This run uses the IHP SG13G2 PDK with a modified .lib file. The gates' delay, capacitance and power values were changed, so the results differ from those of the original IHP SG13G2. The other PDK files (.lef, .gds, wire RC) are unchanged.

File: config.mk
export PLATFORM = ihp-sg13g2
export DESIGN_NAME = ring_decoder
export DESIGN_NICKNAME = d
export VERILOG_FILES = /design/src/rtl/ring_decoder.sv
export SDC_FILE = /design/constraint.sdc
export NUM_CORES = 1
export LEC_CHECK = 0
export CAP_MARGIN = 20
export CORE_AREA = 25 25 88 91
export DETAILED_ROUTE_END_ITERATION = 6
export DIE_AREA = 0 0 113 116
export DONT_BUFFER_PORTS = 1
export GPL_TIMING_DRIVEN = 1
export LIB_FILES = /design/modified/sg13g2_stdcell_typ_1p20V_25C.lib
export PLACE_DENSITY_LB_ADDON = 0.3
export SLEW_MARGIN = 20
export SYNTH_ARGS = -nofsm -noshare
export SYNTH_HDL_FRONTEND = slang
export SYNTH_SLANG_ARGS = --single-unit
File: constraint.sdc
create_clock -name clk -period 1.9 [get_ports clk]
set_input_delay 0.57 -clock clk [delete_from_list [all_inputs] [get_ports clk]]
set_output_delay 0.57 -clock clk [all_outputs]
set_load 0.05 [all_outputs]
File: src/rtl/ring_decoder.sv
// ring_decoder
//   Receive-side checker for a WIDTH-bit one-hot ring counter. On every clock
//   edge with en=1 it samples ring_in, converts a one-hot word to a binary
//   position index and checks that the word follows the ring's rotation order
//   (index+1 mod WIDTH). A lock state machine (UNLOCKED / ACQUIRE / LOCKED)
//   qualifies the sequence. Sequence faults seen while LOCKED raise err_pulse
//   and bump a saturating error counter.
//
// Ports
//   clk        rising-edge clock, the only clock
//   clr_n      asynchronous active-low reset
//   en         sample enable; ring_in is evaluated only on edges with en=1
//   ring_in    WIDTH-bit ring word from the counter
//   idx        position of the last valid one-hot word (hot bit b -> WIDTH-1-b)
//   idx_valid  last sampled word was exactly one-hot
//   locked     sequence lock established
//   wrap       one-cycle pulse: locked, in-order step from WIDTH-1 to 0
//   err_pulse  one-cycle pulse: sequence fault while locked
//   err_cnt    saturating count of err_pulse events (cleared only by reset)
//
// All outputs come straight from flops; there is no combinational path from
// any input to any output.

module ring_decoder #(
  parameter  int WIDTH    = 4,
  parameter  int LOCK_CNT = 3,
  parameter  int ERR_W    = 8,
  localparam int IW       = $clog2(WIDTH)
) (
  input  logic             clk,
  input  logic             clr_n,
  input  logic             en,
  input  logic [WIDTH-1:0] ring_in,
  output logic [IW-1:0]    idx,
  output logic             idx_valid,
  output logic             locked,
  output logic             wrap,
  output logic             err_pulse,
  output logic [ERR_W-1:0] err_cnt
);

  // good_cnt must be able to hold the value LOCK_CNT itself.
  localparam int GW = $clog2(LOCK_CNT + 1);

  localparam logic [GW-1:0]    GOOD_MAX = GW'(LOCK_CNT);
  localparam logic [GW-1:0]    GOOD_ONE = GW'(32'd1);
  localparam logic [IW-1:0]    IDX_LAST = IW'(WIDTH - 1);
  localparam logic [IW-1:0]    IDX_ONE  = IW'(32'd1);
  localparam logic [ERR_W-1:0] ERR_MAX  = {ERR_W{1'b1}};
  localparam logic [ERR_W-1:0] ERR_ONE  = ERR_W'(32'd1);

  typedef enum logic [1:0] {
    ST_UNLOCKED = 2'd0,
    ST_ACQUIRE  = 2'd1,
    ST_LOCKED   = 2'd2
  } state_e;

  // ---------------------------------------------------------------------------
  // Helpers
  // ---------------------------------------------------------------------------

  // True when exactly one bit of the word is set.
  function automatic logic is_one_hot(input logic [WIDTH-1:0] w);
    int unsigned n;
    n = 32'd0;
    for (int b = 0; b < WIDTH; b++) begin
      if (w[b]) begin
        n = n + 32'd1;
      end else begin
        n = n;
      end
    end
    return (n == 32'd1);
  endfunction

  // Hot bit at position b maps to index WIDTH-1-b (MSB is position 0).
  // Only meaningful when the word is one-hot.
  function automatic logic [IW-1:0] hot_to_idx(input logic [WIDTH-1:0] w);
    logic [IW-1:0] r;
    r = '0;
    for (int b = 0; b < WIDTH; b++) begin
      if (w[b]) begin
        r = IW'(WIDTH - 1 - b);
      end else begin
        r = r;
      end
    end
    return r;
  endfunction

  // Successor in rotation order; explicit wrap keeps non-power-of-2 widths right.
  function automatic logic [IW-1:0] next_idx(input logic [IW-1:0] i);
    if (i == IDX_LAST) begin
      return '0;
    end else begin
      return i + IDX_ONE;
    end
  endfunction

  // ---------------------------------------------------------------------------
  // State
  // ---------------------------------------------------------------------------
  // idx_q doubles as the "previous valid index": both update only on enabled
  // one-hot samples and reset to 0, so a separate prev register would always
  // equal idx_q.
  state_e           state_q,     state_d;
  logic [GW-1:0]    good_cnt_q,  good_cnt_d;
  logic [IW-1:0]    idx_q,       idx_d;
  logic             idx_valid_q, idx_valid_d;
  logic             locked_q,    locked_d;
  logic             wrap_q,      wrap_d;
  logic             err_pulse_q, err_pulse_d;
  logic [ERR_W-1:0] err_cnt_q,   err_cnt_d;

  logic          oh_s;
  logic [IW-1:0] sample_idx_s;
  logic          in_order_s;
  logic [GW-1:0] good_inc_s;

  // Decode the incoming word and compare it with the expected successor.
  always_comb begin
    oh_s         = is_one_hot(ring_in);
    sample_idx_s = hot_to_idx(ring_in);
    in_order_s   = (sample_idx_s == next_idx(idx_q));
    if (good_cnt_q == GOOD_MAX) begin
      good_inc_s = good_cnt_q;
    end else begin
      good_inc_s = good_cnt_q + GOOD_ONE;
    end
  end

  // Next-state logic: lock FSM, index capture, pulses and error counter.
  always_comb begin
    state_d     = state_q;
    good_cnt_d  = good_cnt_q;
    idx_d       = idx_q;
    idx_valid_d = idx_valid_q;
    wrap_d      = 1'b0;
    err_pulse_d = 1'b0;
    err_cnt_d   = err_cnt_q;

    if (en) begin
      idx_valid_d = oh_s;
      if (oh_s) begin
        idx_d = sample_idx_s;
      end else begin
        idx_d = idx_q;
      end

      case (state_q)
        ST_UNLOCKED: begin
          // Any one-hot word starts a new run; order is irrelevant here.
          if (oh_s) begin
            state_d    = ST_ACQUIRE;
            good_cnt_d = GOOD_ONE;
          end else begin
            state_d    = ST_UNLOCKED;
            good_cnt_d = '0;
          end
        end

        ST_ACQUIRE: begin
          if (!oh_s) begin
            state_d    = ST_UNLOCKED;
            good_cnt_d = '0;
          end else if (in_order_s) begin
            good_cnt_d = good_inc_s;
            if (good_inc_s == GOOD_MAX) begin
              state_d = ST_LOCKED;
            end else begin
              state_d = ST_ACQUIRE;
            end
          end else begin
            // Out of order: this word becomes the first of a new run.
            state_d    = ST_ACQUIRE;
            good_cnt_d = GOOD_ONE;
          end
        end

        ST_LOCKED: begin
          if (!oh_s) begin
            err_pulse_d = 1'b1;
            state_d     = ST_UNLOCKED;
            good_cnt_d  = '0;
          end else if (in_order_s) begin
            state_d    = ST_LOCKED;
            good_cnt_d = good_inc_s;
            wrap_d     = (sample_idx_s == '0);
          end else begin
            err_pulse_d = 1'b1;
            state_d     = ST_ACQUIRE;
            good_cnt_d  = GOOD_ONE;
          end
        end

        default: begin
          // Unreachable encoding: fall back to a clean unlocked state.
          state_d    = ST_UNLOCKED;
          good_cnt_d = '0;
        end
      endcase

      if (err_pulse_d && (err_cnt_q != ERR_MAX)) begin
        err_cnt_d = err_cnt_q + ERR_ONE;
      end else begin
        err_cnt_d = err_cnt_q;
      end
    end else begin
      // Disabled edge: everything holds, pulses stay low.
      wrap_d      = 1'b0;
      err_pulse_d = 1'b0;
    end

    locked_d = (state_d == ST_LOCKED);
  end

  // All state and output registers, cleared asynchronously by clr_n.
  always_ff @(posedge clk or negedge clr_n) begin
    if (!clr_n) begin
      state_q     <= ST_UNLOCKED;
      good_cnt_q  <= '0;
      idx_q       <= '0;
      idx_valid_q <= 1'b0;
      locked_q    <= 1'b0;
      wrap_q      <= 1'b0;
      err_pulse_q <= 1'b0;
      err_cnt_q   <= '0;
    end else begin
      state_q     <= state_d;
      good_cnt_q  <= good_cnt_d;
      idx_q       <= idx_d;
      idx_valid_q <= idx_valid_d;
      locked_q    <= locked_d;
      wrap_q      <= wrap_d;
      err_pulse_q <= err_pulse_d;
      err_cnt_q   <= err_cnt_d;
    end
  end

  assign idx       = idx_q;
  assign idx_valid = idx_valid_q;
  assign locked    = locked_q;
  assign wrap      = wrap_q;
  assign err_pulse = err_pulse_q;
  assign err_cnt   = err_cnt_q;

endmodule

File: ihp-sg13g2_excerpts/config.mk
# From ihp-sg13g2/config.mk (excerpt)
# A value set with ?= is a default, which the design's own settings replace.
export DONT_USE_CELLS += \
sg13g2_lgcp_1 \
sg13g2_sighold \
sg13g2_slgcp_1 \
sg13g2_dfrbp_2
export CORE_MARGIN ?= 17.5
export PLACE_DENSITY ?= 0.65
export MIN_ROUTING_LAYER    ?= Metal2
export MAX_ROUTING_LAYER    ?= Metal5
File: ihp-sg13g2_excerpts/tech.lef
# From ihp-sg13g2/lef/sg13g2_tech.lef (excerpt)
LAYER Metal1
  TYPE ROUTING ;
  DIRECTION HORIZONTAL ;
  PITCH 0.42 ;
  WIDTH 0.16 ;
END Metal1
LAYER Metal2
  TYPE ROUTING ;
  DIRECTION VERTICAL ;
  PITCH 0.48 ;
  WIDTH 0.20 ;
END Metal2
LAYER Metal3
  TYPE ROUTING ;
  DIRECTION HORIZONTAL ;
  PITCH 0.42 ;
  WIDTH 0.20 ;
END Metal3
LAYER Metal4
  TYPE ROUTING ;
  DIRECTION VERTICAL ;
  PITCH 0.48 ;
  WIDTH 0.20 ;
END Metal4
LAYER Metal5
  TYPE ROUTING ;
  DIRECTION HORIZONTAL ;
  PITCH 0.42 ;
  WIDTH 0.20 ;
END Metal5
# From ihp-sg13g2/lef/sg13g2_stdcell.lef (excerpt)
SITE CoreSite
  CLASS CORE ;
  SIZE 0.48 BY 3.78 ;
END CoreSite
File: ihp-sg13g2_excerpts/setRC.tcl
# From ihp-sg13g2/setRC.tcl (excerpt)
# kohm/um and pF/um, for estimates until the routed wires are extracted.
set_layer_rc -layer Metal2 -resistance 2.53519E-03 -capacitance 1.69121E-04
set_layer_rc -layer Metal3 -resistance 1.54329E-03 -capacitance 1.82832E-04
set_layer_rc -layer Metal4 -resistance 6.31424E-04 -capacitance 1.66454E-04
set_layer_rc -layer Metal5 -resistance 6.84051E-04 -capacitance 8.57431E-05
set_wire_rc -signal -resistance 2.07259E-03 -capacitance 1.73072E-04
set_wire_rc -clock -resistance 2.48603E-03 -capacitance 1.44812E-04
File: ihp-sg13g2_excerpts/modified/cells.lib
/* modified .lib: these are not the original PDK's values */
/* Excerpt of the modified library that the flow read. Cells: for some kinds of gate, the type with
   the most total area after synthesis of run 1. Some cells of the worst setup path after synthesis
   of run 1 are included. Delay tables are given for some arcs of that path, cut to the rows and
   columns near its slews and loads. Where several tables fit an arc's edges, the slowest sets its
   delay; tables that set no delay on this path are left out. The other tables are samples, cut to
   their first index points. Everything else is left out. */
/* /design/modified/sg13g2_stdcell_typ_1p20V_25C.lib (modified) */
library (sg13g2_stdcell_typ_1p20V_25C) {
  delay_model : table_lookup;
  capacitive_load_unit (1,pf);
  leakage_power_unit : "1pW";
  time_unit : "1ns";
  voltage_unit : "1V";
  nom_voltage : 1.2;
  power_lut_template (POWER_7x7ds1) {
    variable_1 : input_transition_time;
    variable_2 : total_output_net_capacitance;
  }
  lu_table_template (TIMING_DELAY_7x7ds1) {
    variable_1 : input_net_transition;
    variable_2 : total_output_net_capacitance;
  }
  power_lut_template (passive_POWER_7x1ds1) {
    variable_1 : input_transition_time;
  }
  cell (sg13g2_a21oi_1) {
    area : 9.072;
    cell_leakage_power : 161.413;
    pin (Y) {
      direction : "output";
      function : "!((A1*A2)+B1)";
    }
    pin (A1) {
      direction : "input";
      capacitance : 0.00259197;
    }
    pin (A2) {
      direction : "input";
      capacitance : 0.00262256;
    }
    pin (B1) {
      direction : "input";
      capacitance : 0.00247533;
    }
  }
  cell (sg13g2_a22oi_1) {
    area : 10.8486;
    pin (Y) {
      direction : "output";
      function : "!((A1*A2)+(B1*B2))";
      timing () {
        related_pin : "A2";
        timing_sense : negative_unate;
        timing_type : combinational;
        when : "(A1 * B1)";
        cell_rise (TIMING_DELAY_7x7ds1) {
          index_1 ("0.0186, 0.0966, 0.174");
          index_2 ("0.001, 0.0234");
          values ( \
            "0.0988402, 0.309394", \
            "0.147214, 0.363781", \
            "0.177496, 0.409436" \
          );
        }
      }
    }
    pin (A1) {
      direction : "input";
      capacitance : 0.0026691;
    }
    pin (A2) {
      direction : "input";
      capacitance : 0.00266229;
    }
    pin (B1) {
      direction : "input";
      capacitance : 0.00261257;
    }
    pin (B2) {
      direction : "input";
      capacitance : 0.00259324;
    }
  }
  cell (sg13g2_and2_1) {
    area : 9.072;
    cell_leakage_power : 192.654;
    pin (X) {
      direction : "output";
      function : "(A*B)";
      timing () {
        related_pin : "B";
        timing_sense : positive_unate;
        timing_type : combinational;
        cell_fall (TIMING_DELAY_7x7ds1) {
          index_1 ("0.174, 0.3294, 0.6408");
          index_2 ("0.001, 0.0234");
          values ( \
            "0.209091, 0.31116", \
            "0.266787, 0.374872", \
            "0.345905, 0.465591" \
          );
        }
      }
    }
    pin (A) {
      direction : "input";
      capacitance : 0.00300022;
    }
    pin (B) {
      direction : "input";
      capacitance : 0.00299262;
    }
  }
  cell (sg13g2_buf_4) {
    area : 14.5152;
    cell_leakage_power : 283.377;
    pin (X) {
      direction : "output";
      function : "A";
      timing () {
        related_pin : "A";
        timing_sense : positive_unate;
        timing_type : combinational;
        cell_rise (TIMING_DELAY_7x7ds1) {
          index_1 ("0.0186, 0.0966, 0.174");
          index_2 ("0.001, 0.0936, 0.156");
          values ( \
            "0.0907043, 0.187484, 0.243832", \
            "0.144079, 0.242373, 0.298428", \
            "0.181848, 0.283308, 0.339146" \
          );
        }
      }
    }
    pin (A) {
      direction : "input";
      capacitance : 0.00425747;
    }
  }
  cell (sg13g2_dfrbpq_1) {
    area : 48.9888;
    cell_leakage_power : 714.722;
    pin (Q) {
      direction : "output";
      function : "IQ";
      timing () {
        related_pin : "CLK";
        timing_sense : non_unate;
        timing_type : rising_edge;
        cell_fall (TIMING_DELAY_7x7ds1) {
          index_1 ("0.0186, 0.0966");
          index_2 ("0.0648, 0.108");
          values ( \
            "0.391117, 0.515389", \
            "0.440311, 0.564387" \
          );
        }
      }
    }
    pin (CLK) {
      direction : "input";
      capacitance : 0.00329592;
      internal_power () {
        rise_power (passive_POWER_7x1ds1) {
          index_1 ("0.0186, 0.0966, 0.174");
          values ( \
            "0.00574434, 0.00554346, 0.00555719" \
          );
        }
      }
    }
    pin (D) {
      direction : "input";
      capacitance : 0.00168935;
    }
    pin (RESET_B) {
      direction : "input";
      capacitance : 0.00605313;
    }
    ff (IQ,IQN) {
      clear : "RESET_B'";
      clocked_on : "CLK";
      next_state : "D";
    }
  }
  cell (sg13g2_inv_1) {
    area : 5.4432;
    cell_leakage_power : 60.4831;
    pin (Y) {
      direction : "output";
      function : "!(A)";
      timing () {
        related_pin : "A";
        timing_sense : negative_unate;
        timing_type : combinational;
        cell_rise (TIMING_DELAY_7x7ds1) {
          index_1 ("0.0186, 0.0966");
          index_2 ("0.001, 0.0234");
          values ( \
            "0.0283793, 0.117158", \
            "0.0549701, 0.175783" \
          );
        }
      }
    }
    pin (A) {
      direction : "input";
      capacitance : 0.00367034;
    }
  }
  cell (sg13g2_mux2_1) {
    area : 18.144;
    cell_leakage_power : 307.924;
    pin (X) {
      direction : "output";
      function : "(!S*A0)+(S*A1)";
      timing () {
        related_pin : "A0";
        timing_sense : positive_unate;
        timing_type : combinational;
        cell_rise (TIMING_DELAY_7x7ds1) {
          index_1 ("0.0186, 0.0966");
          index_2 ("0.001, 0.0234, 0.039");
          values ( \
            "0.118977, 0.225328, 0.292176", \
            "0.172459, 0.279311, 0.346305" \
          );
        }
      }
    }
    pin (A0) {
      direction : "input";
      capacitance : 0.00261372;
    }
    pin (A1) {
      direction : "input";
      capacitance : 0.00271153;
    }
    pin (S) {
      direction : "input";
      capacitance : 0.00474729;
    }
  }
  cell (sg13g2_nand2_1) {
    area : 7.2576;
    cell_leakage_power : 108.869;
    pin (Y) {
      direction : "output";
      function : "!(A*B)";
      internal_power () {
        related_pin : "B";
        rise_power (POWER_7x7ds1) {
          index_1 ("0.0186, 0.0966, 0.174");
          index_2 ("0.001, 0.0234, 0.039");
          values ( \
            "0.00138107, 0.00148553, 0.00146805", \
            "0.00127306, 0.00138915, 0.00139283", \
            "0.00135543, 0.00134549, 0.00137176" \
          );
        }
      }
    }
    pin (A) {
      direction : "input";
      capacitance : 0.00277049;
    }
    pin (B) {
      direction : "input";
      capacitance : 0.002859;
    }
  }
  cell (sg13g2_nand4_1) {
    area : 10.8864;
    pin (Y) {
      direction : "output";
      function : "!(A*B*C*D)";
      timing () {
        related_pin : "A";
        timing_sense : negative_unate;
        timing_type : combinational;
        cell_fall (TIMING_DELAY_7x7ds1) {
          index_1 ("0.0186, 0.0966, 0.174");
          index_2 ("0.001, 0.0234, 0.039");
          values ( \
            "0.0668564, 0.276366, 0.419697", \
            "0.097442, 0.315316, 0.459184", \
            "0.118993, 0.354212, 0.498985" \
          );
        }
      }
    }
    pin (A) {
      direction : "input";
      capacitance : 0.00275619;
    }
    pin (B) {
      direction : "input";
      capacitance : 0.00288993;
    }
    pin (C) {
      direction : "input";
      capacitance : 0.00290791;
    }
    pin (D) {
      direction : "input";
      capacitance : 0.00287937;
    }
  }
  cell (sg13g2_nor2_1) {
    area : 7.2576;
    cell_leakage_power : 107.801;
    pin (Y) {
      direction : "output";
      function : "!(A+B)";
      timing () {
        related_pin : "B";
        timing_sense : negative_unate;
        timing_type : combinational;
        cell_rise (TIMING_DELAY_7x7ds1) {
          index_1 ("0.3294, 0.6408");
          index_2 ("0.001, 0.0234");
          values ( \
            "0.105919, 0.356788", \
            "0.133388, 0.463017" \
          );
        }
      }
      internal_power () {
        related_pin : "B";
        rise_power (POWER_7x7ds1) {
          index_1 ("0.0186, 0.0966");
          index_2 ("0.001, 0.0234, 0.039");
          values ( \
            "0.00169615, 0.0020134, 0.00201531", \
            "0.00163281, 0.00182107, 0.00184804" \
          );
        }
      }
    }
    pin (A) {
      direction : "input";
      capacitance : 0.00331434;
    }
    pin (B) {
      direction : "input";
      capacitance : 0.00318178;
    }
  }
  cell (sg13g2_o21ai_1) {
    area : 9.072;
    cell_leakage_power : 96.2464;
    pin (Y) {
      direction : "output";
      function : "!((A1+A2)*B1)";
      timing () {
        related_pin : "A1";
        timing_sense : negative_unate;
        timing_type : combinational;
        cell_rise (TIMING_DELAY_7x7ds1) {
          index_1 ("0.0186, 0.0966");
          index_2 ("0.001, 0.0234");
          values ( \
            "0.0741941, 0.248226", \
            "0.105837, 0.284196" \
          );
        }
      }
    }
    pin (A1) {
      direction : "input";
      capacitance : 0.00387728;
    }
    pin (A2) {
      direction : "input";
      capacitance : 0.00384169;
    }
    pin (B1) {
      direction : "input";
      capacitance : 0.00369107;
    }
  }
  cell (sg13g2_or3_2) {
    area : 14.5152;
    cell_leakage_power : 258.985;
    pin (X) {
      direction : "output";
      function : "(A+B+C)";
      timing () {
        related_pin : "C";
        timing_sense : positive_unate;
        timing_type : combinational;
        cell_rise (TIMING_DELAY_7x7ds1) {
          index_1 ("0.0966, 0.174");
          index_2 ("0.001, 0.0468, 0.078");
          values ( \
            "0.217113, 0.365717, 0.454265", \
            "0.272586, 0.42633, 0.514857" \
          );
        }
      }
    }
    pin (A) {
      direction : "input";
      capacitance : 0.00268912;
    }
    pin (B) {
      direction : "input";
      capacitance : 0.0026224;
    }
    pin (C) {
      direction : "input";
      capacitance : 0.00249258;
    }
  }
  cell (sg13g2_xor2_1) {
    area : 14.5152;
    cell_leakage_power : 140.461;
    pin (X) {
      direction : "output";
      function : "(A^B)";
      timing () {
        related_pin : "B";
        timing_sense : positive_unate;
        timing_type : combinational;
        when : "!A";
        cell_rise (TIMING_DELAY_7x7ds1) {
          index_1 ("0.0966, 0.174");
          index_2 ("0.001, 0.0234, 0.039");
          values ( \
            "0.129535, 0.28894, 0.39828", \
            "0.155511, 0.315009, 0.424336" \
          );
        }
      }
    }
    pin (A) {
      direction : "input";
      capacitance : 0.00700923;
    }
    pin (B) {
      direction : "input";
      capacitance : 0.00626544;
    }
  }
}
(results with the modified .lib)
# The excerpt's cells in the synthesized netlist of run 1
[synth_cell_usage] lib_cell="dfrbpq_1" n=18 total_area_um2=881.8
[synth_cell_usage] lib_cell="nand2_1" n=14 total_area_um2=101.6
[synth_cell_usage] lib_cell="nor2_1" n=14 total_area_um2=101.6
[synth_cell_usage] lib_cell="a21oi_1" n=9 total_area_um2=81.6
[synth_cell_usage] lib_cell="o21ai_1" n=8 total_area_um2=72.6
[synth_cell_usage] lib_cell="xor2_1" n=4 total_area_um2=58.1
[synth_cell_usage] lib_cell="a22oi_1" n=5 total_area_um2=54.2
[synth_cell_usage] lib_cell="inv_1" n=9 total_area_um2=49.0
[synth_cell_usage] lib_cell="and2_1" n=5 total_area_um2=45.4
[synth_cell_usage] lib_cell="nand4_1" n=2 total_area_um2=21.8
[synth_cell_usage] lib_cell="mux2_1" n=1 total_area_um2=18.1
[synth_cell_usage] lib_cell="buf_4" n=1 total_area_um2=14.5
[synth_cell_usage] lib_cell="or3_2" n=1 total_area_um2=14.5
[synth_cell_usage] lib_cell="types not in the excerpt (15)" n=35 total_area_um2=401.0
[synth_cell_usage] lib_cell="all cells" n=126 total_area_um2=1915.8

# Slew, load and delay along the worst setup path after synthesis of run 1
# Ideal clock, no wire load.
[synth_launch] path_type="flip-flop to flip-flop" launch_clk_at_ns=0.0000
[synth_arcs] lib_cell="dfrbpq_1" pins="CLK -> Q" edges="rise -> fall" in_slew_ns=0.0000 load_cap_pF=0.0763 arc_delay_ns=0.4124
[synth_arcs] lib_cell="and2_1" pins="B -> X" edges="fall -> fall" in_slew_ns=0.3072 load_cap_pF=0.0054 arc_delay_ns=0.2795
[synth_arcs] lib_cell="a22oi_1" pins="A2 -> Y" edges="fall -> rise" in_slew_ns=0.0635 load_cap_pF=0.0026 arc_delay_ns=0.1419
[synth_arcs] lib_cell="or3_2" pins="C -> X" edges="rise -> rise" in_slew_ns=0.1098 load_cap_pF=0.0084 arc_delay_ns=0.2507
[synth_arcs] lib_cell="nand4_1" pins="A -> Y" edges="rise -> fall" in_slew_ns=0.0704 load_cap_pF=0.0242 arc_delay_ns=0.3098
[synth_arcs] lib_cell="nor2_1" pins="B -> Y" edges="fall -> rise" in_slew_ns=0.3509 load_cap_pF=0.0064 arc_delay_ns=0.1692
[synth_arcs] lib_cell="xor2_1" pins="B -> X" edges="rise -> rise" in_slew_ns=0.1477 load_cap_pF=0.0017 arc_delay_ns=0.1515
[synth_capture] arrival_time_ns=1.7150 required_ns=1.7202 setup_slack_ns=0.0052

(results with the modified .lib)
==> results of run 1 <==
## final cells by class
cell class	count	area share, %
clock buffer	5	2.17
clock inverter	2	0.521
inverter	9	2.34
multi-input combinational	96	45.7
sequential	18	42.3
timing repair buffer	19	7.03
## logic make-up (layout without fill, tap and decap cells)
kind of cell	after synthesis	in the layout	share of synthesized area, %
compound gates	28	28	15.2
xor+xnor	6	6	4.55
simple gates	61	61	29.1
mux	1	1	0.947
flops	18	18	46.0
buf+inv	12	35	4.17
## state kept, by name, summed over array words and instances (netlist names)
| register | count |
|---|---|
| err_cnt | 8 |
| err_pulse | 1 |
| good_cnt_q | 2 |
| idx | 2 |
| idx_valid | 1 |
| locked | 1 |
| state_q | 2 |
| wrap | 1 |
## through the flow
step	instances	setup TNS [ns]
after floorplan	126	0
after global placement	142	0
after detailed placement	142	-0.0185
after CTS	149	0
after global routing	149	-0.00994
final	149	0
## power by group through the flow
stage / Combinational (mW) / Sequential (mW) / Clock (mW)
floorplan: 0.0319 / 0.295 / 0
global placement: 0.0482 / 0.287 / 0
detailed placement: 0.0499 / 0.287 / 0
CTS: 0.0500 / 0.281 / 0.129
global route: 0.0575 / 0.282 / 0.147
finish: 0.0506 / 0.281 / 0.123
## synth_stat cells, types with 2 or more instances
library cell,count,area (sq um)
sg13g2_nand2_1,14,102
sg13g2_and4_1,2,29.0
sg13g2_a21oi_1,9,81.6
sg13g2_nand4_1,2,21.8
sg13g2_xnor2_1,2,29.0
sg13g2_and2_1,5,45.4
sg13g2_o21ai_1,8,72.6
sg13g2_nand3_1,3,27.2
sg13g2_and3_1,3,38.1
sg13g2_xor2_1,4,58.1
sg13g2_dfrbpq_1,18,882
sg13g2_a22oi_1,5,54.2
sg13g2_nand2b_1,4,36.3
sg13g2_nand3b_1,4,50.8
sg13g2_nor3_1,4,36.3
sg13g2_inv_1,9,49.0
sg13g2_nor2_1,14,102
sg13g2_nor2b_1,2,18.1
sg13g2_a221oi_1,4,58.1
sg13g2_a21o_1,2,25.4
## per-layer routing
layer   GRT usage, %  part of all wire (%)  vias up
Metal4             0                   2.5        0
Metal1             -                     -      498
Metal5             0                     0        -
Metal2          10.3                    53      415
Metal3          6.22                    45       26
## critical path: stages, from the launching register on
cell	delay (ns)
sg13g2_dfrbpq_2	0.30
sg13g2_buf_1	0.15
sg13g2_and3_1	0.21
sg13g2_a21o_1	0.23
sg13g2_a21oi_1	0.18
sg13g2_o21ai_1	0.08
sg13g2_a221oi_1	0.31
sg13g2_a21oi_1	0.12
## worst max path at each step
stage                             endpoint  cells past startpoint                from
CTS                       locked$_DFF_PN0_                      7  idx[1]$_DFFE_PN0P_
global placement          locked$_DFF_PN0_                      6          ring_in[1]
floorplan           err_cnt[3]$_DFFE_PN0P_                      6  idx[1]$_DFFE_PN0P_
finish                    locked$_DFF_PN0_                      7  idx[1]$_DFFE_PN0P_
global route              locked$_DFF_PN0_                      7  idx[1]$_DFFE_PN0P_
detailed placement        locked$_DFF_PN0_                      6          ring_in[1]
==> summary.txt, run 1 <==
Global routing
  – Wire length of the first global-routing pass: between 5000 and 6000 um
  – Pin count of the biggest net entering global routing: 19
  – Global-route usage over all layers: approximately 4.0%
  – Initial antenna violation count: 0
  – Via count of the first global-routing pass: 956
  – Global route overflow: 0

Clock tree
  – Number of sinks on the clock net: 18
  – Maximum buffer depth of the clock tree: 2
  – Number of resized instances in the post-cts repair step: 0
  – Post-CTS repair timing setup buffer count: 0
  – Insertion delay of the later-clocked pin in the worst-skew pair: roughly 0.27 ns
  – Clock H-tree levels: 2
  – Worst-path clk slew: ~0.080 ns
  – Clock tree from TritonCTS: built
  – Clock buffers created by TritonCTS: 5
  – Root cell of the clock tree: sg13g2_buf_2
  – Number of hold-repair buffers added at the cts stage: 0

Power and ir drop
  – Power Dens Cells: 218 nW/um^2
  – Sw Share: 30.6%
  – Sequential power share: between 60% and 70%
  – Clock group share of total power: 27.1%
  – Combinational fraction of design power: 11.1%
  – P_int: 315 uW
  – Total power draw: approximately 450 uW
  – Leakage: 183 nW
  – Highest ir drop seen on vdd: 823 uV
  – Net switching power of the design: 139 uW

Timing
  – Setup violations, final: 0
  – Final clock period utilization by the worst path: between 90 and 100%
  – Count of endpoints failing hold in the final timing report: 0
  – Final setup margin: between 0.1 and 0.15 ns
  – Count of pins over their slew limit: 0
  – Number of max-fanout violations in the final report: 0
  – Worst rel slew slack: 84.8%
  – Final Critical Period: ~1.8 ns
  – Max Fclk: 0.564 GHz
  – Post-Route Skew: 0.0111 ns
  – Worst hold slack across all endpoints: 0.411 ns
  – Worst Max-Slew Pin Slew: 0.380 ns

Critical path
  – Reg2reg start: idx[1]$_DFFE_PN0P_
  – Setup slack of the worst register-to-register path: 0.13 ns
  – R2r endpoint: locked$_DFF_PN0_
  – Startpoint type of the worst setup path: flop
  – Type of the setup path with the least slack: flop to flop
  – Worst R2R Path Depth: 7
  – Crit Path Max Fanout: 6
  – Worst EP required: 1.98 ns
  – Critical Path End Type: flop
  – Data arrival time of the critical path: 1.85 ns

Synthesis
  – Synth Cell Area: 1920 sq um
  – Post-synthesis sequential area ratio: between 40% and 50%
  – Mean instance size in the synthesized netlist: about 15 sq um
  – Mapped Cells: roughly 130
  – Count of yosys warnings during synthesis: 1
  – Distinct cell type count of the synthesized netlist: 28
  – Total of flip-flops plus latches after synthesis: 18
  – Synthesized netlist net count: 133
  – Most used DFF post-synth: sg13g2_dfrbpq_1

Placed design
  – Final GP Congestion: 0.508
  – Number of port buffers: 0
  – Estimated wirelength of the detail-placed design: 2790 um
  – Setup Slack @ Placement: -0.0185 ns
  – DP Area: 2030 sq um

Routing
  – Total iterations of the first detailed-routing run: 4
  – WL Metal2: around 1900 um
  – Number of DRC markers after the initial detailed-route iteration: 82
  – Wire length on Metal4: approximately 90 um
  – Wire length after detailed routing: 3580 um
  – DRC: 0
  – Vias per cell: 6.30
  – Routed len/inst: about 24 um
  – Vias: around 940
  – Number of nets still failing antenna checks after routing: 0
  – Metal3 wirelength from detailed routing: 1600 um

Layout
  – Area of all placed cells without fillers: 2090 sq um
  – Storage cell area: 884 sq um
  – Net count of the finished layout: 156
  – Share of final-layout standard cells stronger than drive strength 1: 7.38%
  – Most frequent cells in the layout: sg13g2_dfrbpq_1, sg13g2_buf_1, sg13g2_nor2_1, sg13g2_nand2_1, sg13g2_inv_1
  – Count of fill cells added during filler insertion: 233
  – P&R area growth vs syn: 9.09%
  – Area used by multi-input combinational logic: ~950 sq um
  – Util after Layout: 52.1%
  – Antenna Diode Count: 0

Floorplan
  – Die footprint: 13100 sq um
  – Floorplan Core Area: roughly 4000 sq um
  – Well-Tap Cells: 0
  – Floorplan row count: 17
  – Die W: 113 um
  – Die Span Y: 116 um
  – Initial Util: 47.8%
  – I/O pin count: 21

Min path
  – Hold-critical path endpoint: good_cnt_q[0]$_DFFE_PN0P_
  – Min-Delay Path Class: input port to flop
  – Source of the worst hold timing path: en
  – Hold Path Cell Cnt: 1

Flow run
  – Number of max-cap violations: 0

Run status
  – Run status: finished, final reports clean
No activity file was read; power rests on OpenSTA's default activity.
==> run 2: changes to the inputs <==
==> constraint.sdc (replaced) <==
create_clock -name clk -period 1.9 [get_ports clk]
set_input_delay 0 -clock clk [delete_from_list [all_inputs] [get_ports clk]]
set_output_delay 0 -clock clk [all_outputs]
set_load 0.05 [all_outputs]
(results with the modified .lib)
==> summary.txt, run 2 (synthesis gave the netlist of run 1 again) <==
Placed design
  – DP Area: 1980 sq um (-2.5%)
  – Number of port buffers: 0 (unchanged)
  – Post-placement cell count: 136 (-4.2%)
  – Final GP Congestion: 0.501 (-1.4%)
  – Setup Slack @ Placement: 0.160 ns (+0.178 ns)
  – Estimated wirelength of the detail-placed design: 2650 um (-5.1%)

Routing
  – Vias: 983 (+4.7%)
  – Total iterations of the first detailed-routing run: 4 (unchanged)
  – Routed len/inst: 24.4 um (+1.5%)
  – Wire length after detailed routing: 3800 um (+6.3%)
  – Number of DRC markers after the initial detailed-route iteration: 97 (+18%)
  – DRC: 0 (unchanged)
  – Number of nets still failing antenna checks after routing: 0 (unchanged)
  – Metal3 wirelength from detailed routing: 1790 um (+12%)
  – Vias per cell: 6.30 (about the same)
  – Wire length on Metal4: 67 um (-26%)
  – WL Metal2: 1950 um (+3.2%)

Global routing
  – Via count of the first global-routing pass: 952 (-0.42%)
  – Global route overflow: 0 (unchanged)
  – Wire length of the first global-routing pass: 5840 um (-0.24%)
  – Global-route usage over all layers: 4.14% (+0.10 points)
  – Initial antenna violation count: 0 (unchanged)
  – Pin count of the biggest net entering global routing: 19 (unchanged)

Layout
  – Most frequent cells in the layout: sg13g2_buf_1, sg13g2_dfrbpq_1, sg13g2_nor2_1, sg13g2_nand2_1, sg13g2_inv_1
  – Storage cell area: 882 sq um (-0.21%)
  – Util after Layout: 54.9% (+2.8 points)
  – Area of all placed cells without fillers: 2200 sq um (+5.4%)
  – Net count of the finished layout: 163 (+4.5%)
  – P&R area growth vs syn: 15.0%
  – Final instance count without filler cells: 156 (+4.7%)
  – Antenna Diode Count: 0 (unchanged)
  – Count of fill cells added during filler insertion: 235 (+0.86%)
  – Share of final-layout standard cells stronger than drive strength 1: 6.41% (-0.97 points)
  – Flip-flop count of the largest register after layout: 8 (unchanged)
  – Most frequent standard cell in the layout excluding fill and tap cells: sg13g2_buf_1
  – Area used by multi-input combinational logic: 963 sq um (+0.95%)

Clock tree
  – Maximum buffer depth of the clock tree: 2 (unchanged)
  – Insertion delay of the later-clocked pin in the worst-skew pair: 0.27 ns (about the same)
  – Clock tree from TritonCTS: built
  – Worst-path clk slew: 0.08 ns (about the same)
  – Clock buffers created by TritonCTS: 5 (unchanged)
  – Clock H-tree levels: 2 (unchanged)
  – Number of sinks on the clock net: 18 (unchanged)
  – Root cell of the clock tree: sg13g2_buf_2

Critical path
  – Critical Path End Type: flop
  – Worst R2R Path Depth: 7 (unchanged)
  – Data arrival time of the critical path: 1.88 ns (+0.03 ns)
  – Type of the setup path with the least slack: flop to flop
  – Worst EP required: 1.99 ns (about the same)
  – Crit Path Max Fanout: 7 (+1)
  – Startpoint type of the worst setup path: flop

Floorplan
  – Die W: 113 um (unchanged)
  – Well-Tap Cells: 0 (unchanged)
  – Initial Util: 47.8% (unchanged)
  – Floorplan Core Area: 4010 sq um (unchanged)
  – Die Span Y: 116 um (unchanged)
  – Die footprint: 13100 sq um (unchanged)
  – Floorplan row count: 17 (unchanged)
  – I/O pin count: 21 (unchanged)

Power and ir drop
  – Leakage: 173 nW (-5.9%)
  – Total power draw: 472 uW (+3.7%)
  – Highest ir drop seen on vdd: 1510 uV (+83%)
  – Power Dens Cells: 214 nW/um^2 (-1.6%)

Timing
  – Worst Max-Slew Pin Slew: 0.373 ns (-0.00697 ns)
  – Number of max-fanout violations in the final report: 0 (unchanged)
  – Worst hold slack across all endpoints: 0.0328 ns (-0.378 ns)
  – Setup repair after global routing missed its margin: no
  – Worst rel slew slack: 85.1% (+0.28 points)
  – Count of pins over their slew limit: 0 (unchanged)
  – Max Fclk: 0.559 GHz (-1.0%)
  – Sum of negative setup slack: 0 ns (unchanged)
  – Count of endpoints failing hold in the final timing report: 0 (unchanged)
  – Final setup margin: 0.110 ns (-0.0180 ns)
  – Final Critical Period: 1.79 ns (+0.0180 ns)
  – Post-Route Skew: 0.00419 ns (-0.00694 ns)
  – Final clock period utilization by the worst path: 94.2% (+0.95 points)
  – Setup violations, final: 0 (unchanged)

Min path
  – Min-Delay Path Class: input port to flop
  – Hold Path Cell Cnt: 3 (+2)

Flow run
  – Number of max-cap violations: 0 (unchanged)

Run status
  – Run status: finished, final reports clean
-- run 2: cell count changes in the layout (fill, tap and decap cells not counted), sizes merged --
cell         delta
dlygate4sd3     +7
-- run 2: final cells by class --
| class | instances | share of cell area (%) |
|---|---|---|
| clock buffers | 5 | 2.06 |
| clock inverters | 2 | 0.494 |
| inverters | 9 | 2.22 |
| multi-input cells | 96 | 43.7 |
| flip-flops and latches | 18 | 40.0 |
| repair buffers | 26 | 11.4 |
-- run 2: routing by layer --
layer   track usage [%]  up-vias  part of all wire, %
Metal5                0        -                    0
Metal4                0        0                  1.8
Metal3             6.77       18                   47
Metal2             10.1      451                   51
Metal1                -      514                    -
-- run 2: worst max-delay path, stage by stage, from the launching register on --
cell	delay, ns
sg13g2_dfrbpq_1	0.34
sg13g2_and2_1	0.24
sg13g2_a22oi_1	0.13
sg13g2_or3_2	0.40
sg13g2_nand4_1	0.10
sg13g2_buf_1	0.17
sg13g2_buf_1	0.14
sg13g2_xnor2_1	0.10
-- run 2: path summary, 6_finish.rpt --
check / start / endpoint / slack, ns
max: idx[1]$_DFFE_PN0P_ / err_cnt[0]$_DFFE_PN0P_ / 0.11
min in group asynchronous: clr_n / wrap$_DFF_PN0_ / 0.52
max in group asynchronous: clr_n / err_cnt[1]$_DFFE_PN0P_ / 0.93
max reg2reg: idx[1]$_DFFE_PN0P_ / err_cnt[0]$_DFFE_PN0P_ / 0.11
min reg2reg: good_cnt_q[0]$_DFFE_PN0P_ / good_cnt_q[0]$_DFFE_PN0P_ / 0.42
min: ring_in[1] / idx[0]$_DFFE_PN0P_ / 0.03
-- run 2: timing repair --
action / in CTS / in global routing
hold buffers: 6 / 1
resized for setup: 0 / 2
hold endpoints to repair: 27 / 1
setup buffers: 0 / 2
setup endpoints to repair: 0 / 7
-- run 2: where the power goes --
part,switching (mW),internal (mW)
logic,0.0455,0.0178
registers,0.0127,0.269
clock network,0.0943,0.0326
total,0.153,0.319
==> run 3: changes to the inputs <==
- RECOVER_POWER: default -> 100
(results with the modified .lib)
==> summary.txt, run 3 (synthesis gave the netlist of run 1 again) <==
Critical path
  – Worst EP required: 2.00 ns (about the same)
  – Cell family with most CP delay: simple AND/OR/NAND/NOR gates
  – Startpoint type of the worst setup path: flop
  – Critical path, cell by cell: and2_1 -> a22oi_1 -> or3_2 -> nand4_1 -> buf_1 -> nor3_1 -> xor2_1
  – Type of the setup path with the least slack: flop to flop
  – Cell at the slowest stage of the critical path: sg13g2_dfrbpq_1
  – Worst R2R Path Depth: 7 (unchanged)
  – First element of the critical path: idx[1]$_DFFE_PN0P_
  – Number of buffers and inverters on the critical path: 1 (-1)
  – Crit Path Max Fanout: 7 (unchanged)
  – Data arrival time of the critical path: 1.88 ns (about the same)
  – Setup slack of the worst register-to-register path: 0.13 ns (about the same)
  – R2r endpoint: err_cnt[2]$_DFFE_PN0P_
  – Critical Path End Type: flop
  – Reg2reg start: idx[1]$_DFFE_PN0P_
  – Largest stage delay, worst path: 0.32 ns (-0.08 ns)

Routing
  – Metal3 wirelength from detailed routing: 1800 um (+1.0%)
  – Total iterations of the first detailed-routing run: 4 (unchanged)
  – Wire length after detailed routing: 3820 um (+0.34%)
  – Routed len/inst: 24.5 um (+0.34%)
  – Number of DRC markers after the initial detailed-route iteration: 99 (+2.1%)
  – Wire length on Metal4: 57 um (-15%)
  – Number of nets still failing antenna checks after routing: 0 (unchanged)
  – WL Metal2: 1960 um (+0.26%)
  – Vias: 972 (-1.1%)
  – Vias per cell: 6.23 (-1.1%)
  – Highest metal layer with signal wires: Metal4
  – DRC: 0 (unchanged)

Clock tree
  – Clock H-tree levels: 2 (unchanged)
  – Worst-path clk slew: 0.08 ns (about the same)
  – Number of sinks on the clock net: 18 (unchanged)
  – Clock buffers created by TritonCTS: 5 (unchanged)
  – Clock tree from TritonCTS: built
  – Root cell of the clock tree: sg13g2_buf_2
  – Insertion delay of the later-clocked pin in the worst-skew pair: 0.27 ns (about the same)
  – Maximum buffer depth of the clock tree: 2 (unchanged)

Global routing
  – Initial antenna violation count: 0 (unchanged)
  – Pin count of the biggest net entering global routing: 19 (unchanged)
  – Global route overflow: 0 (unchanged)
  – Wire length of the first global-routing pass: 5840 um (unchanged)
  – Global-route usage over all layers: 4.14% (unchanged)
  – Via count of the first global-routing pass: 952 (unchanged)

Timing
  – Final Critical Period: 1.77 ns (-0.0148 ns)
  – Max Fclk: 0.563 GHz (+0.83%)
  – Post-Route Skew: 0.00381 ns (-0.000386 ns)
  – Worst hold slack across all endpoints: 0.0309 ns (-0.00188 ns)
  – Sum of negative setup slack: 0 ns (unchanged)
  – Count of pins over their slew limit: 0 (unchanged)
  – Count of endpoints failing hold in the final timing report: 0 (unchanged)
  – Setup repair after global routing missed its margin: no
  – Number of max-fanout violations in the final report: 0 (unchanged)
  – Final clock period utilization by the worst path: 93.4% (-0.78 points)
  – Worst Max-Slew Pin Slew: 0.374 ns (+0.000751 ns)
  – Worst rel slew slack: 85.1% (about the same)
  – Setup violations, final: 0 (unchanged)

Flow run
  – Number of max-cap violations: 0 (unchanged)

Layout
  – P&R area growth vs syn: 14.4%
  – Area of all placed cells without fillers: 2190 sq um (-0.49%)
  – Most frequent standard cell in the layout excluding fill and tap cells: sg13g2_buf_1
  – Antenna Diode Count: 0 (unchanged)
  – Share of final-layout standard cells stronger than drive strength 1: 5.13% (-1.3 points)
  – Most frequent cells in the layout: sg13g2_buf_1, sg13g2_dfrbpq_1, sg13g2_nor2_1
  – Util after Layout: 54.7% (-0.27 points)
  – Net count of the finished layout: 163 (unchanged)
  – Count of fill cells added during filler insertion: 237 (+0.85%)
  – Flip-flop count of the largest register after layout: 8 (unchanged)

Floorplan
  – Die footprint: 13100 sq um (unchanged)
  – Die W: 113 um (unchanged)
  – Well-Tap Cells: 0 (unchanged)
  – Floorplan row count: 17 (unchanged)
  – I/O pin count: 21 (unchanged)
  – Floorplan Core Area: 4010 sq um (unchanged)
  – Die Span Y: 116 um (unchanged)
  – Initial Util: 47.8% (unchanged)

Power and ir drop
  – Total power draw: 472 uW (+0.15%)
  – Highest ir drop seen on vdd: 1500 uV (-0.25%)
  – Power Dens Cells: 216 nW/um^2 (+0.65%)
  – Leakage: 173 nW (+0.23%)

Min path
  – Hold-critical path endpoint: idx[0]$_DFFE_PN0P_
  – Hold Path Cell Cnt: 3 (unchanged)
  – Source of the worst hold timing path: ring_in[1]
  – Min-Delay Path Class: input port to flop

Run status
  – Run status: finished, final reports clean

Placed design
  – DP Area: 1980 sq um (unchanged)
  – Final GP Congestion: 0.501 (unchanged)
  – Number of port buffers: 0 (unchanged)
  – Estimated wirelength of the detail-placed design: 2650 um (unchanged)
run 3: changes by cell type in the layout (fill, tap and decap cells not counted):
cell           previous run  this run
sg13g2_nor2_1            14        15
sg13g2_nor3_1             3         4
sg13g2_nor3_2             2         1
sg13g2_nor2_2             1         0
run 3: cell type report:
cell class	count	area, sq um	area share [%]
multi-input cells	96	953	43.5
flip-flops and latches	18	882	40.2
repair buffers	26	252	11.5
inverters	9	49.0	2.24
clock buffers	5	45.4	2.07
clock inverters	2	10.9	0.497
run 3: worst max-delay path by stage:
stage	end	cells after the start
2_1_floorplan	err_cnt[3]$_DFFE_PN0P_	6
3_3_place_gp	err_cnt[3]$_DFFE_PN0P_	6
3_5_place_dp	err_cnt[2]$_DFFE_PN0P_	6
4_1_cts	err_cnt[2]$_DFFE_PN0P_	6
5_1_grt	err_cnt[2]$_DFFE_PN0P_	7
6_report	err_cnt[2]$_DFFE_PN0P_	7
run 3: metrics by stage:
| stage | instances | setup slack, ns |
|---|---|---|
| 2_1_floorplan | 126 | 0.00523 |
| 3_3_place_gp | 136 | 0.217 |
| 3_5_place_dp | 136 | 0.160 |
| 4_1_cts | 149 | 0.123 |
| 5_1_grt | 156 | 0.0205 |
| 6_report | 156 | 0.125 |
run 3: routing by layer:
metal,up-vias,GRT usage [%]
Metal1,514,-
Metal2,443,10.1
Metal3,15,6.77
Metal4,0,0
Metal5,-,0
run 3: worst reg2reg max path, stage by stage (launching register included):
cell and delay [ns]:
sg13g2_dfrbpq_1 0.32, sg13g2_and2_1 0.20, sg13g2_a22oi_1 0.15, sg13g2_or3_2 0.27, sg13g2_nand4_1 0.16, sg13g2_buf_1 0.18
sg13g2_nor3_1 0.16, sg13g2_xor2_1 0.17
run 3: power breakdown:
group | switching, mW | internal, mW | total, mW
Sequential | 0.0127 | 0.269 | 0.281
Clock | 0.0951 | 0.0326 | 0.128
Combinational | 0.0455 | 0.0178 | 0.0633
run 3: timing repair:
item | 4_1_cts | 5_1_grt
hold buffers | 6 | 1
setup endpoints to repair | 0 | 7
setup buffers | 0 | 2
hold endpoints to repair | 27 | 1
resized for setup | 0 | 2
